## config.mk

```make
export PLATFORM = ihp-sg13g2
export DESIGN_NAME = fdiv_ratio_ctrl
export DESIGN_NICKNAME = d
export VERILOG_FILES = /design/src/rtl/fdiv_ratio_ctrl.sv
export SDC_FILE = /design/constraint.sdc
export NUM_CORES = 1
export LEC_CHECK = 0
export ABC_CLOCK_PERIOD_IN_PS = 4000
export BUFFER_PORTS_ARGS = -buffer_cell sg13g2_buf_2
export CAP_MARGIN = 30
export CORE_AREA = 20 20 86 122
export DETAILED_ROUTE_END_ITERATION = 10
export DIE_AREA = 0 0 106 142
export PLACE_DENSITY = 0.6
export SETUP_SLACK_MARGIN = 0.15
export SLEW_MARGIN = 10
export SYNTH_ARGS = -nofsm -noshare
export SYNTH_HDL_FRONTEND = slang
export SYNTH_SLANG_ARGS = --single-unit
```

## constraint.sdc

```tcl
create_clock -name clk_in -period 4 [get_ports clk_in]
set_clock_uncertainty 0.15 [all_clocks]
set_input_delay 0.4 -clock clk_in [delete_from_list [all_inputs] [get_ports clk_in]]
set_output_delay 0.4 -clock clk_in [all_outputs]
set_load 0.01 [all_outputs]
```

## src/rtl/fdiv_ratio_ctrl.sv

```systemverilog
// Ratio/reset controller for the integer clock divider: arbitrates two requesters
// and applies a new ratio only at a div_clk falling edge. Optional macro: FDIV_CTRL_TIMEOUT_EN.
`timescale 1ns/1ps
module fdiv_ratio_ctrl #(
    parameter logic [7:0] N_DEFAULT = 8'd2,
    parameter logic [7:0] MIN_N     = 8'd2,
    parameter int         RST_LEN   = 2,
    parameter int         TIMEOUT   = 512
) (
    input  logic       clk_in,
    input  logic       rst,
    input  logic       req0_vld,
    input  logic [7:0] req0_n,
    output logic       req0_rdy,
    input  logic       req1_vld,
    input  logic [7:0] req1_n,
    output logic       req1_rdy,
    input  logic       div_clk,
    output logic [7:0] div_n,
    output logic       div_rst_n,
    output logic       busy,
    output logic       grant_id,
    output logic       timeout_err
);
    typedef enum logic [1:0] {IDLE, WAIT_EDGE, APPLY, SETTLE} state_t;

    state_t     state, state_nx;
    logic [7:0] pending;
    logic [7:0] acc_n;
    logic [7:0] acc_clamped;
    logic [3:0] hold_cnt;
    logic       div_q;
    logic       fall;
    logic       win0, win1;
    logic       acc;
    logic       forced;
    logic       fire;

    assign fall = div_q & ~div_clk;

    // On contention the requester that did not win last time gets the grant.
    assign win0 = req0_vld & (~req1_vld | grant_id);
    assign win1 = req1_vld & (~req0_vld | ~grant_id);
    assign req0_rdy = (state == IDLE) & ~rst & win0;
    assign req1_rdy = (state == IDLE) & ~rst & win1;
    assign acc = req0_rdy | req1_rdy;
    assign acc_n = req1_rdy ? req1_n : req0_n;
    assign acc_clamped = (acc_n < MIN_N) ? MIN_N : acc_n;
    assign busy = (state != IDLE);

`ifdef FDIV_CTRL_TIMEOUT_EN
    localparam int TW = $clog2(TIMEOUT);
    logic [TW-1:0] to_cnt;

    assign forced = (to_cnt == TW'(TIMEOUT - 1));

    // Counter sits at zero outside WAIT_EDGE, so every wait starts from a clean count.
    always_ff @(posedge clk_in or posedge rst) begin
        if (rst)
            to_cnt <= '0;
        else if (state != WAIT_EDGE)
            to_cnt <= '0;
        else
            to_cnt <= to_cnt + 1'b1;
    end

    always_ff @(posedge clk_in or posedge rst) begin
        if (rst)
            timeout_err <= 1'b0;
        else if (state == WAIT_EDGE && fire)
            timeout_err <= ~fall;
    end
`else
    assign forced = 1'b0;
    assign timeout_err = 1'b0;
`endif

    assign fire = fall | forced;

    always_comb begin
        state_nx = state;
        case (state)
            IDLE:      if (acc && acc_clamped != div_n) state_nx = WAIT_EDGE;
            WAIT_EDGE: if (fire) state_nx = APPLY;
            APPLY:     if (hold_cnt == 4'(RST_LEN - 1)) state_nx = SETTLE;
            SETTLE:    state_nx = IDLE;
            default:   state_nx = IDLE;
        endcase
    end

    always_ff @(posedge clk_in or posedge rst) begin
        if (rst) begin
            state     <= IDLE;
            div_q     <= 1'b0;
            pending   <= N_DEFAULT;
            grant_id  <= 1'b1;
            div_n     <= N_DEFAULT;
            div_rst_n <= 1'b0;
            hold_cnt  <= 4'd0;
        end else begin
            state     <= state_nx;
            div_q     <= div_clk;
            div_rst_n <= (state_nx != APPLY);
            hold_cnt  <= (state == APPLY) ? hold_cnt + 4'd1 : 4'd0;
            if (acc) begin
                pending  <= acc_clamped;
                grant_id <= req1_rdy;
            end
            // div_n only moves on the WAIT_EDGE -> APPLY transition.
            if (state == WAIT_EDGE && fire)
                div_n <= pending;
        end
    end
endmodule

```

## ihp-sg13g2_excerpts/config.mk

```make
# Excerpt of ihp-sg13g2/config.mk
# A value set with ?= is a default, which the design's own settings replace.
export DONT_USE_CELLS += \
sg13g2_lgcp_1 \
sg13g2_sighold \
sg13g2_slgcp_1 \
sg13g2_dfrbp_2
export MIN_ROUTING_LAYER    ?= Metal2
export MAX_ROUTING_LAYER    ?= Metal5
```

## ihp-sg13g2_excerpts/tech.lef

```lef
# Excerpt of ihp-sg13g2/lef/sg13g2_tech.lef
LAYER Metal2
  TYPE ROUTING ;
  DIRECTION VERTICAL ;
  PITCH 0.48 ;
  WIDTH 0.20 ;
END Metal2
LAYER Metal3
  TYPE ROUTING ;
  DIRECTION HORIZONTAL ;
  PITCH 0.42 ;
  WIDTH 0.20 ;
END Metal3
LAYER Metal4
  TYPE ROUTING ;
  DIRECTION VERTICAL ;
  PITCH 0.48 ;
  WIDTH 0.20 ;
END Metal4
LAYER Metal5
  TYPE ROUTING ;
  DIRECTION HORIZONTAL ;
  PITCH 0.42 ;
  WIDTH 0.20 ;
END Metal5
# Excerpt of ihp-sg13g2/lef/sg13g2_stdcell.lef
SITE CoreSite
  CLASS CORE ;
  SIZE 0.48 BY 3.78 ;
END CoreSite
```

## ihp-sg13g2_excerpts/setRC.tcl

```tcl
# Excerpt of ihp-sg13g2/setRC.tcl
# Resistance in kohm and capacitance in pF, per um of wire. Final timing uses extracted values instead.
set_layer_rc -layer Metal2 -resistance 2.53519E-03 -capacitance 1.69121E-04
set_layer_rc -layer Metal3 -resistance 1.54329E-03 -capacitance 1.82832E-04
set_layer_rc -layer Metal4 -resistance 6.31424E-04 -capacitance 1.66454E-04
set_layer_rc -layer Metal5 -resistance 6.84051E-04 -capacitance 8.57431E-05
set_wire_rc -signal -resistance 2.07259E-03 -capacitance 1.73072E-04
set_wire_rc -clock -resistance 2.48603E-03 -capacitance 1.44812E-04
```

## ihp-sg13g2_excerpts/cells.lib

```liberty
/* An excerpt, not the whole library; the values are those that the flow read. Cells: for some kinds
   of gate, the type with the most total area after synthesis (run 1). It also covers part of the
   worst setup path after layout (run 1). Some of that path's arcs have their delay table, in full.
   Further tables are examples, with their first few index points only. Other cells, attributes and
   tables are omitted. */
/* ihp-sg13g2/lib/sg13g2_stdcell_typ_1p20V_25C.lib */
library (sg13g2_stdcell_typ_1p20V_25C) {
  delay_model : table_lookup;
  capacitive_load_unit (1,pf);
  leakage_power_unit : "1pW";
  time_unit : "1ns";
  voltage_unit : "1V";
  nom_temperature : 25;
  nom_voltage : 1.2;
  operating_conditions (sg13g2_stdcell_typ_1p20V_25C) {
    process : 1;
    temperature : 25;
    voltage : 1.2;
  }
  power_lut_template (POWER_7x7ds1) {
    variable_1 : input_transition_time;
    variable_2 : total_output_net_capacitance;
  }
  lu_table_template (TIMING_DELAY_7x7ds1) {
    variable_1 : input_net_transition;
    variable_2 : total_output_net_capacitance;
  }
  power_lut_template (passive_POWER_7x1ds1) {
    variable_1 : input_transition_time;
  }
  cell (sg13g2_a21oi_1) {
    area : 9.072;
    cell_leakage_power : 114.477;
    pin (Y) {
      direction : "output";
      function : "!((A1*A2)+B1)";
    }
    pin (A1) {
      direction : "input";
      capacitance : 0.00301392;
      rise_capacitance : 0.00298592;
      fall_capacitance : 0.00304192;
    }
    pin (A2) {
      direction : "input";
      capacitance : 0.00304949;
      rise_capacitance : 0.00309582;
      fall_capacitance : 0.00300316;
    }
    pin (B1) {
      direction : "input";
      capacitance : 0.00287829;
      rise_capacitance : 0.0029488;
      fall_capacitance : 0.00280779;
    }
  }
  cell (sg13g2_buf_2) {
    area : 9.072;
    pin (X) {
      direction : "output";
      function : "A";
      timing () {
        related_pin : "A";
        timing_sense : positive_unate;
        timing_type : combinational;
        cell_rise (TIMING_DELAY_7x7ds1) {
          index_1 ("0.0186, 0.0966, 0.174, 0.3294, 0.6408, 1.263, 2.5074");
          index_2 ("0.001, 0.0468, 0.078, 0.1296, 0.216, 0.36, 0.6");
          values ( \
            "0.0560683, 0.126202, 0.169967, 0.241918, 0.362315, 0.562233, 0.895548", \
            "0.0935084, 0.164723, 0.20844, 0.280341, 0.400506, 0.601202, 0.934418", \
            "0.117733, 0.190429, 0.234213, 0.306203, 0.42641, 0.626761, 0.960431", \
            "0.152792, 0.229717, 0.272788, 0.344359, 0.46425, 0.664215, 0.997503", \
            "0.200937, 0.287749, 0.330368, 0.401223, 0.520785, 0.719891, 1.05289", \
            "0.26609, 0.368462, 0.411913, 0.48229, 0.601108, 0.800279, 1.13212", \
            "0.354724, 0.48041, 0.528316, 0.600564, 0.719995, 0.917843, 1.24889" \
          );
        }
      }
    }
    pin (A) {
      direction : "input";
      capacitance : 0.00261926;
      rise_capacitance : 0.002663;
      fall_capacitance : 0.00257552;
    }
  }
  cell (sg13g2_dfrbpq_1) {
    area : 48.9888;
    cell_leakage_power : 510.516;
    pin (Q) {
      direction : "output";
      function : "IQ";
    }
    pin (CLK) {
      direction : "input";
      capacitance : 0.00276968;
      rise_capacitance : 0.00296935;
      fall_capacitance : 0.00253673;
      internal_power () {
        rise_power (passive_POWER_7x1ds1) {
          index_1 ("0.0186, 0.0966, 0.174");
          values ( \
            "0.0110468, 0.0106605, 0.0106869" \
          );
        }
      }
    }
    pin (D) {
      direction : "input";
      capacitance : 0.00141962;
      rise_capacitance : 0.00140953;
      fall_capacitance : 0.00142972;
    }
    pin (RESET_B) {
      direction : "input";
      capacitance : 0.00508666;
      rise_capacitance : 0.00509659;
      fall_capacitance : 0.00507838;
    }
    ff (IQ,IQN) {
      clear : "RESET_B'";
      clocked_on : "CLK";
      next_state : "D";
    }
  }
  cell (sg13g2_mux2_1) {
    area : 18.144;
    cell_leakage_power : 246.339;
    pin (X) {
      direction : "output";
      function : "(!S*A0)+(S*A1)";
      internal_power () {
        related_pin : "S";
        rise_power (POWER_7x7ds1) {
          index_1 ("0.0186, 0.0966, 0.174");
          index_2 ("0.001, 0.0234, 0.039");
          values ( \
            "0.00907677, 0.00945737, 0.00948487", \
            "0.00898543, 0.00934673, 0.00940513", \
            "0.00895423, 0.00924473, 0.00930633" \
          );
        }
      }
    }
    pin (A0) {
      direction : "input";
      capacitance : 0.00278055;
      rise_capacitance : 0.00282301;
      fall_capacitance : 0.00273808;
    }
    pin (A1) {
      direction : "input";
      capacitance : 0.00288461;
      rise_capacitance : 0.0029269;
      fall_capacitance : 0.00284232;
    }
    pin (S) {
      direction : "input";
      capacitance : 0.00505031;
      rise_capacitance : 0.00509659;
      fall_capacitance : 0.00500403;
    }
  }
  cell (sg13g2_nor3_2) {
    area : 16.3296;
    pin (Y) {
      direction : "output";
      function : "!(A+B+C)";
      timing () {
        related_pin : "C";
        timing_sense : negative_unate;
        timing_type : combinational;
        cell_rise (TIMING_DELAY_7x7ds1) {
          index_1 ("0.0186, 0.0966, 0.174, 0.3294, 0.6408, 1.263, 2.5074");
          index_2 ("0.001, 0.0468, 0.078, 0.1296, 0.216, 0.36, 0.6");
          values ( \
            "0.0462979, 0.253526, 0.390759, 0.617562, 0.997037, 1.62928, 2.68308", \
            "0.0695274, 0.282839, 0.420789, 0.648393, 1.02916, 1.66096, 2.71514", \
            "0.0837911, 0.313448, 0.451341, 0.678827, 1.05892, 1.69223, 2.74592", \
            "0.103388, 0.372808, 0.514885, 0.74282, 1.1224, 1.75539, 2.80949", \
            "0.131708, 0.469908, 0.631673, 0.872589, 1.25616, 1.88833, 2.94145", \
            "0.171893, 0.606864, 0.806901, 1.08925, 1.50625, 2.1514, 3.20189", \
            "0.229713, 0.794729, 1.05377, 1.40776, 1.91268, 2.63493, 3.73142" \
          );
        }
      }
    }
    pin (A) {
      direction : "input";
      capacitance : 0.00575969;
      rise_capacitance : 0.00569391;
      fall_capacitance : 0.00582547;
    }
    pin (B) {
      direction : "input";
      capacitance : 0.0057518;
      rise_capacitance : 0.00575015;
      fall_capacitance : 0.00575344;
    }
    pin (C) {
      direction : "input";
      capacitance : 0.00557185;
      rise_capacitance : 0.00574315;
      fall_capacitance : 0.00540054;
    }
  }
}
```

Cells and area after synthesis (run 1), for the excerpt's cell types
Instances and area: dfrbpq_1 (number 25, area of all instances 1224.7 µm²); mux2_1 (number 13, area of all instances 235.9 µm²); a21oi_1 (number 14, area of all instances 127.0 µm²); nor3_2 (number 1, area of all instances 16.3 µm²); buf_2 (number 1, area of all instances 9.1 µm²); other types (22) (number 99, area of all instances 921.5 µm²); total (number 153, area of all instances 2534.5 µm²).

Cell delays on the worst setup path of the routed design (run 1)
With extracted wires. A load is pins plus wire; the timer also models wire resistance, so a delay can differ from the table's value at that load.

Path type: input to output. Arrival at the input port: 0.4000 ns.

Arcs: buf_2 (timing arc A->X, edges fall->fall, input wire delay 0.0000 ns, input slew 0.0001 ns, load 0.0110 pF, cell delay 0.0657 ns); nor3_2 (timing arc C->Y, edges fall->rise, input wire delay 0.0001 ns, input slew 0.0286 ns, load 0.0083 pF, cell delay 0.0825 ns); nand3_1 (timing arc B->Y, edges rise->fall, input wire delay 0.0001 ns, input slew 0.0894 ns, load 0.0558 pF, cell delay 0.4129 ns); inv_8 (timing arc A->Y, edges fall->rise, input wire delay 0.0011 ns, input slew 0.4682 ns, load 0.0282 pF, cell delay 0.0766 ns); buf_1 (timing arc A->X, edges rise->rise, input wire delay 0.0002 ns, input slew 0.0762 ns, load 0.0348 pF, cell delay 0.1718 ns); buf_2 (timing arc A->X, edges rise->rise, input wire delay 0.0008 ns, input slew 0.1474 ns, load 0.0142 pF, cell delay 0.1301 ns).

Data arrival time: 1.3423 ns. Required time: 3.4500 ns. Setup slack: 2.1077 ns.

==> flow_metrics.env, run 1 <==
export IMPL_status="finished clean"
export IMPL_r2r_cells=9
export IMPL_reg2reg_setup_slack_ns=2.23
export IMPL_syn_to_final_growth_pct=15.18
export IMPL_path_cells="buf_2, nor3_2, nand3_1, inv_8, buf_1, buf_2"
export IMPL_ys_ff_latch=25
export IMPL_worstHoldStart="div_clk"
export IMPL_slowest_stage="nand3_1"
export IMPL_synth_simple_area_share_pct=20.04
export IMPL_hold_path_class="primary input to flip-flop"
export IMPL_ctsHoldBuffers=0
export IMPL_drtPass1Iterations=4
export IMPL_num_antenna_cells=0
export IMPL_place_hpwl_mm=4.249
export IMPL_combPwrFrac_pct=28.2
export IMPL_dp_cells=189
export IMPL_num_rows=26
export IMPL_hold_depth=1
export IMPL_ir_drop_mv=1.202
export IMPL_p_per_area_nw_per_um2=302.0
export IMPL_gp_congestion=0.5444
export IMPL_grt_overflow_total=0
export IMPL_htreeDepth=2
export IMPL_swShare_pct=26.16
export IMPL_taps=0
export IMPL_antenna_left=0
export IMPL_clock_latency_ns=0.20
export IMPL_yosysWarnings=1
export IMPL_synth_xor_area_share_pct=4.009
export IMPL_grt_use_metal4_pct=0.2948
export IMPL_critical_path_endpoint_type="output port"
export IMPL_vias=1189
export IMPL_synth_area_per_cell_sq_um=16.57
export IMPL_die_y_um=142
export IMPL_period_minus_slack_ns=1.892
export IMPL_layout_common_cells="buf_2 (33), dfrbpq_1 (25), a21oi_1 (14)"
export IMPL_power_frac_seq_pct=60.0
export IMPL_finalMaxSlewViolations=0
export IMPL_drc=0
export IMPL_cts_buffers=5
export IMPL_finalWirelength_mm=5.258
export IMPL_num_nets_final=217
export IMPL_grt_pass1_wl_mm=8.107
export IMPL_fmax_mhz=528.4
export IMPL_arrival_ns=1.34
export IMPL_muxShareOfSynthArea_pct=9.306
export IMPL_rsz0062_at_grt="no"
export IMPL_synth_comb_area_leader="simple AND/OR/NAND/NOR gates"
export IMPL_drt_initial_drc_count=79
export IMPL_synth_compound_area_share_pct=12.45
export IMPL_ys_types=27
export IMPL_clkPwrFrac_pct=11.8
export IMPL_nFillCells=414
export IMPL_finalHoldViolCount=0
export IMPL_dp_worst_setup_slack_ns=2.003
export IMPL_cts_resized=0
export IMPL_grtUsagemetal3_pct=7.205
export IMPL_drv_fanout=0
export IMPL_die_area_sq_um=15050
export IMPL_io_buffers=33
export IMPL_yosysSeqAreaShare_pct=48.32
export IMPL_antenna_found_initial=0
export IMPL_period_share_pct=47.31
export IMPL_r2r_start="state[0]"
export IMPL_avgViaCountPerCell=6.036
export IMPL_grt_use_total_pct=5.070
export IMPL_instances_no_fill=197
export IMPL_cp_required_ns=3.45
export IMPL_cts_root_buffer="buf_4"
export IMPL_die_w_um=106
export IMPL_setup_viol=0
export IMPL_cts_max_path_buffers=2
export IMPL_drive_gt1_share_pct=20.30
export IMPL_start_util_pct=39.22
export IMPL_grt_max_degree=9
export IMPL_fin_setup_tns_ns=0
export IMPL_postCtsSetupRepairBufs=0
export IMPL_worstPathMaxFanout=8
export IMPL_synth_flop_cell="dfrbpq_1"
export IMPL_busiest_layer="Metal2"
export IMPL_slew_limit_headroom_pct=81.33
export IMPL_cts_tree="built"
export IMPL_cp_slowest_stage_delay_ns=0.41
export IMPL_worstMarginPinSlew_ns=0.4682
export IMPL_r2r_end="state[0]"
export IMPL_layout_commonest_cell="buf_2"
export IMPL_critical_path_most_common_cell="buf_2"
export IMPL_setup_ws_ns=2.108
export IMPL_syn_num_nets=174
export IMPL_maxCapViolCount=0
export IMPL_p_int_mw=0.6509
export IMPL_critPathKind="primary input to output port"
export IMPL_cp_start_kind="primary input"
export IMPL_power_switching_mw=0.2307
export IMPL_grt_pass1_vias=1231
export IMPL_clock_sinks=25
export IMPL_synth_cell_area_sq_um=2535
export IMPL_worstHoldEndpoint="div_q"
export IMPL_grtUsagemetal2_pct=13.63
export IMPL_io_pin_count=35
export IMPL_cts_reportedPaths_clkPinSlew_ns=0.05
export IMPL_coreArea_sq_um=6463
export IMPL_wl_per_cell_um=26.69
export IMPL_p_leak_nw=231.2
export IMPL_netlist_instances=153
metrics by stage:
| step | util (%) | instance area [sq um] | total power, mW | hold slack [ns] |
|---|---|---|---|---|
| final | 45.17 | 2919 | 0.8818 | 0.1475 |
| after global placement | 43.80 | 2830 | 0.7785 | 0.1418 |
| after CTS | 45.17 | 2919 | 0.8894 | 0.1403 |
| after floorplan | - | 2535 | 0.6851 | 0.1210 |
| after global routing | 45.17 | 2919 | 0.9307 | 0.1294 |
| after detailed placement | 43.80 | 2830 | 0.7844 | 0.1538 |
layer usage:
metal	part of all wire [%]	wire, um
Metal2	60	3137
Metal3	38	1993
Metal4	2.4	126
Metal5	0	0
synth_stat cells (all sizes together) (4+ instances only):
cell type  number  area share (%)
buf             6             2.7
nor3            8             3.1
nand2b          6             2.1
o21ai          12             4.3
dfrbpq         25              48
xor2            4             2.3
nor2            7             2.0
a21oi          14             5.0
a22oi           5             2.1
mux2           13             9.3
nand2          13             3.7
nand3           6             2.1
inv            11             2.9
and2            7             2.5
cell families after synthesis:
kind of cell           count (synthesis)
AND/OR/NAND/NOR                       57
other                                  1
XOR/XNOR                               7
AO/OA/AOI/OAI                         33
buffers and inverters                 17
flip-flops                            25
multiplexers                          13
worst max path at each step:
| stage | slack (ns) | endpoint | from | cells past startpoint |
|---|---|---|---|---|
| 4_1_cts | 2.11 | req1_rdy | rst | 6 |
| 3_5_place_dp | 2.00 | state[0] | rst | 10 |
| 2_1_floorplan | 2.51 | req1_rdy | rst | 6 |
| 6_report | 2.11 | req1_rdy | rst | 6 |
| 5_1_grt | 2.07 | req1_rdy | rst | 6 |
| 3_3_place_gp | 2.03 | state[0] | rst | 10 |
critical path: cells and delay by family:
family	cells	cell delay (ns)
buffers and inverters	4	0.45
AND/OR/NAND/NOR	2	0.49
sequential cells by signal, indices dropped and copies added, names as in the netlist:
| signal | flops |
|---|---|
| state | 2 |
| div_rst_n | 1 |
| div_q | 1 |
| div_n | 8 |
| grant_id | 1 |
| pending | 8 |
| hold_cnt | 4 |
power by group through the flow:
stage	Combinational, mW	Clock [mW]	Sequential, mW
floorplan	0.161	0	0.525
global placement	0.247	0	0.531
detailed placement	0.251	0	0.534
CTS	0.253	0.107	0.529
global route	0.276	0.116	0.538
finish	0.248	0.104	0.529
layout make-up:
cell class                 count  area, sq um  area share [%]
clock inverter                 3        16.33          0.5594
sequential                    25         1225           41.95
multi-input combinational    110         1161           39.78
clock buffer                   5        72.58           2.486
tie                            1        7.258          0.2486
timing repair buffer          42        364.7           12.49
inverter                      11        72.58           2.486
Power figures use the tool's default switching activity.
==> run 2: changes to the inputs <==
--- a/config.mk
+++ b/config.mk
@@ -5,7 +5,7 @@
 export SDC_FILE = /design/constraint.sdc
 export NUM_CORES = 1
 export LEC_CHECK = 0
-export ABC_CLOCK_PERIOD_IN_PS = 4000
+export ABC_CLOCK_PERIOD_IN_PS = 1750
 export BUFFER_PORTS_ARGS = -buffer_cell sg13g2_buf_2
 export CAP_MARGIN = 30
 export CORE_AREA = 20 20 86 122
==> constraint.sdc (replaced) <==
create_clock -name clk_in -period 1.75 [get_ports clk_in]
set_clock_uncertainty 0.15 [all_clocks]
set_input_delay 0.175 -clock clk_in [delete_from_list [all_inputs] [get_ports clk_in]]
set_output_delay 0.175 -clock clk_in [all_outputs]
set_load 0.01 [all_outputs]
==> flow_metrics.env, run 2 (synthesis gave the netlist of run 1 again) <==
export IMPL_status="finished clean"
export IMPL_clock_sinks=25
export IMPL_die_w_um=106
export IMPL_grt_max_degree=9
export IMPL_setup_ws_ns=0.2598
export IMPL_io_buffers=33
export IMPL_num_nets_final=222
export IMPL_holdWs_ns=0.006847
export IMPL_layout_commonest_cell="buf_2"
export IMPL_setup_viol=0
export IMPL_drc=0
export IMPL_clkPwrFrac_pct=11.8
export IMPL_ir_drop_mv=5.015
export IMPL_nFillCells=397
export IMPL_layout_common_cells="buf_2 (33), dfrbpq_1 (25), a21oi_1 (14)"
export IMPL_wl_per_cell_um=25.61
export IMPL_p_leak_nw=232.2
export IMPL_finalMaxSlewViolations=0
export IMPL_antenna_left=0
export IMPL_critical_path_endpoint_type="flip-flop"
export IMPL_place_hpwl_mm=4.147
export IMPL_start_util_pct=39.22
export IMPL_grt_use_total_pct=5.084
export IMPL_grt_pass1_wl_mm=8.035
export IMPL_htreeDepth=2
export IMPL_syn_to_final_growth_pct=17.61
export IMPL_cp_start_kind="primary input"
export IMPL_clock_latency_ns=0.20
export IMPL_path_cells="dlygate4sd3_1, buf_2, nor4_1, nand2_1, mux2_1, and3_1, nor3_1, a21o_1, a22oi_1"
export IMPL_gp_congestion=0.5305
export IMPL_die_area_sq_um=15050
export IMPL_fin_setup_tns_ns=0
export IMPL_vias=1214
export IMPL_num_rows=26
export IMPL_cts_reportedPaths_clkPinSlew_ns=0.05
export IMPL_cts_buffers=5
export IMPL_grt_pass1_vias=1232
export IMPL_avgViaCountPerCell=6.010
export IMPL_cp_required_ns=1.67
export IMPL_drv_fanout=0
export IMPL_drt_initial_drc_count=57
export IMPL_cts_tree="built"
export IMPL_hold_path_class="primary input to flip-flop"
export IMPL_cp_slowest_stage_delay_ns=0.36
export IMPL_swShare_pct=25.54
export IMPL_arrival_ns=1.41
export IMPL_grt_overflow_total=0
export IMPL_finalWirelength_mm=5.173
export IMPL_critPathKind="primary input to flip-flop"
export IMPL_num_antenna_cells=0
export IMPL_period_minus_slack_ns=1.490
export IMPL_largestRegisters="div_n (8), pending (8), hold_cnt (4)"
export IMPL_period_share_pct=85.15
export IMPL_power_frac_seq_pct=59.9
export IMPL_p_per_area_nw_per_um2=673.4
export IMPL_dp_worst_setup_slack_ns=0.1936
export IMPL_taps=0
export IMPL_rsz0062_at_grt="no"
export IMPL_die_y_um=142
export IMPL_p_int_mw=1.494
export IMPL_power_switching_mw=0.5128
export IMPL_design_power_total_mw=2.007
export IMPL_slew_limit_headroom_pct=89.06
export IMPL_drive_gt1_share_pct=20.30
export IMPL_slowest_stage="dlygate4sd3_1"
export IMPL_cts_root_buffer="buf_4"
export IMPL_maxCapViolCount=0
export IMPL_finalHoldViolCount=0
export IMPL_fmax_mhz=671.1
export IMPL_drtPass1Iterations=4
export IMPL_coreArea_sq_um=6463
export IMPL_worstPathMaxFanout=3
export IMPL_io_pin_count=35
export IMPL_critPathBufInv=2
export IMPL_antenna_found_initial=0
export IMPL_cts_max_path_buffers=2
export IMPL_cpLargestDelayFamily="simple AND/OR/NAND/NOR gates"
export IMPL_cts_resized=0
export IMPL_worstMarginPinSlew_ns=0.2743
export IMPL_combPwrFrac_pct=28.3
[run 2: cell types whose count changed in the layout (fill, tap and decap cells not counted), sizes merged]
| cell | delta |
|---|---|
| buf | +3 |
| dlygate4sd3 | +2 |
[run 2: final cells by class]
cell class	instances	area [sq um]	area share, %
timing repair buffer	47	426.4	14.30
inverter	11	72.58	2.435
multi-input combinational	110	1161	38.95
tie	1	7.258	0.2435
clock buffer	5	72.58	2.435
clock inverter	3	16.33	0.5478
sequential	25	1225	41.08
[run 2: metal layers]
| metal | wire [um] | up-vias | track usage (%) |
|---|---|---|---|
| Metal1 | - | 640 | - |
| Metal2 | 3050 | 551 | 14.48 |
| Metal3 | 2015 | 23 | 6.834 |
| Metal4 | 107 | 0 | 0 |
| Metal5 | 0 | - | 0 |
[run 2: path summary, 6_finish.rpt]
| check | start | endpoint | slack (ns) | cells after the start |
|---|---|---|---|---|
| hold reg to reg | hold_cnt[0] | hold_cnt[0] | 0.16 | 1 |
| setup / recovery | req1_n[3] | state[0] | 0.26 | 9 |
| max in group asynchronous | rst | pending[3] | 0.88 | 4 |
| hold / removal | req1_n[2] | pending[2] | 0.007 | 3 |
| min in group asynchronous | rst | state[1] | 0.16 | 2 |
| setup reg to reg | state[1] | state[0] | 0.29 | 10 |
[run 2: through the flow]
step / cell area, sq um / utilization, % / cells
floorplan: 2535 / - / 153
global placement: 2845 / 44.02 / 191
detailed placement: 2845 / 44.02 / 191
CTS: 2950 / 45.65 / 200
global route: 2981 / 46.13 / 202
finish: 2981 / 46.13 / 202
[run 2: timing repair]
action,4_1_cts,5_1_grt
endpoints found under the setup margin,0,1
hold endpoints to repair,1,1
setup buffers,0,1
hold buffers,1,1
[run 2: tightest hold or removal path: cells and delay by family]
kind                   cells  cell delay (ns)
AOI/OAI and AO/OA          1             0.04
and+or+nand+nor            1             0.04
buffers and inverters      1             0.07
[run 2: power by group through the flow]
stage	logic (mW)	clock network, mW	registers (mW)
6_report	0.568	0.237	1.20
5_1_grt	0.634	0.272	1.23
4_1_cts	0.575	0.244	1.21
3_5_place_dp	0.571	0	1.22
3_3_place_gp	0.566	0	1.21
2_1_floorplan	0.367	0	1.20
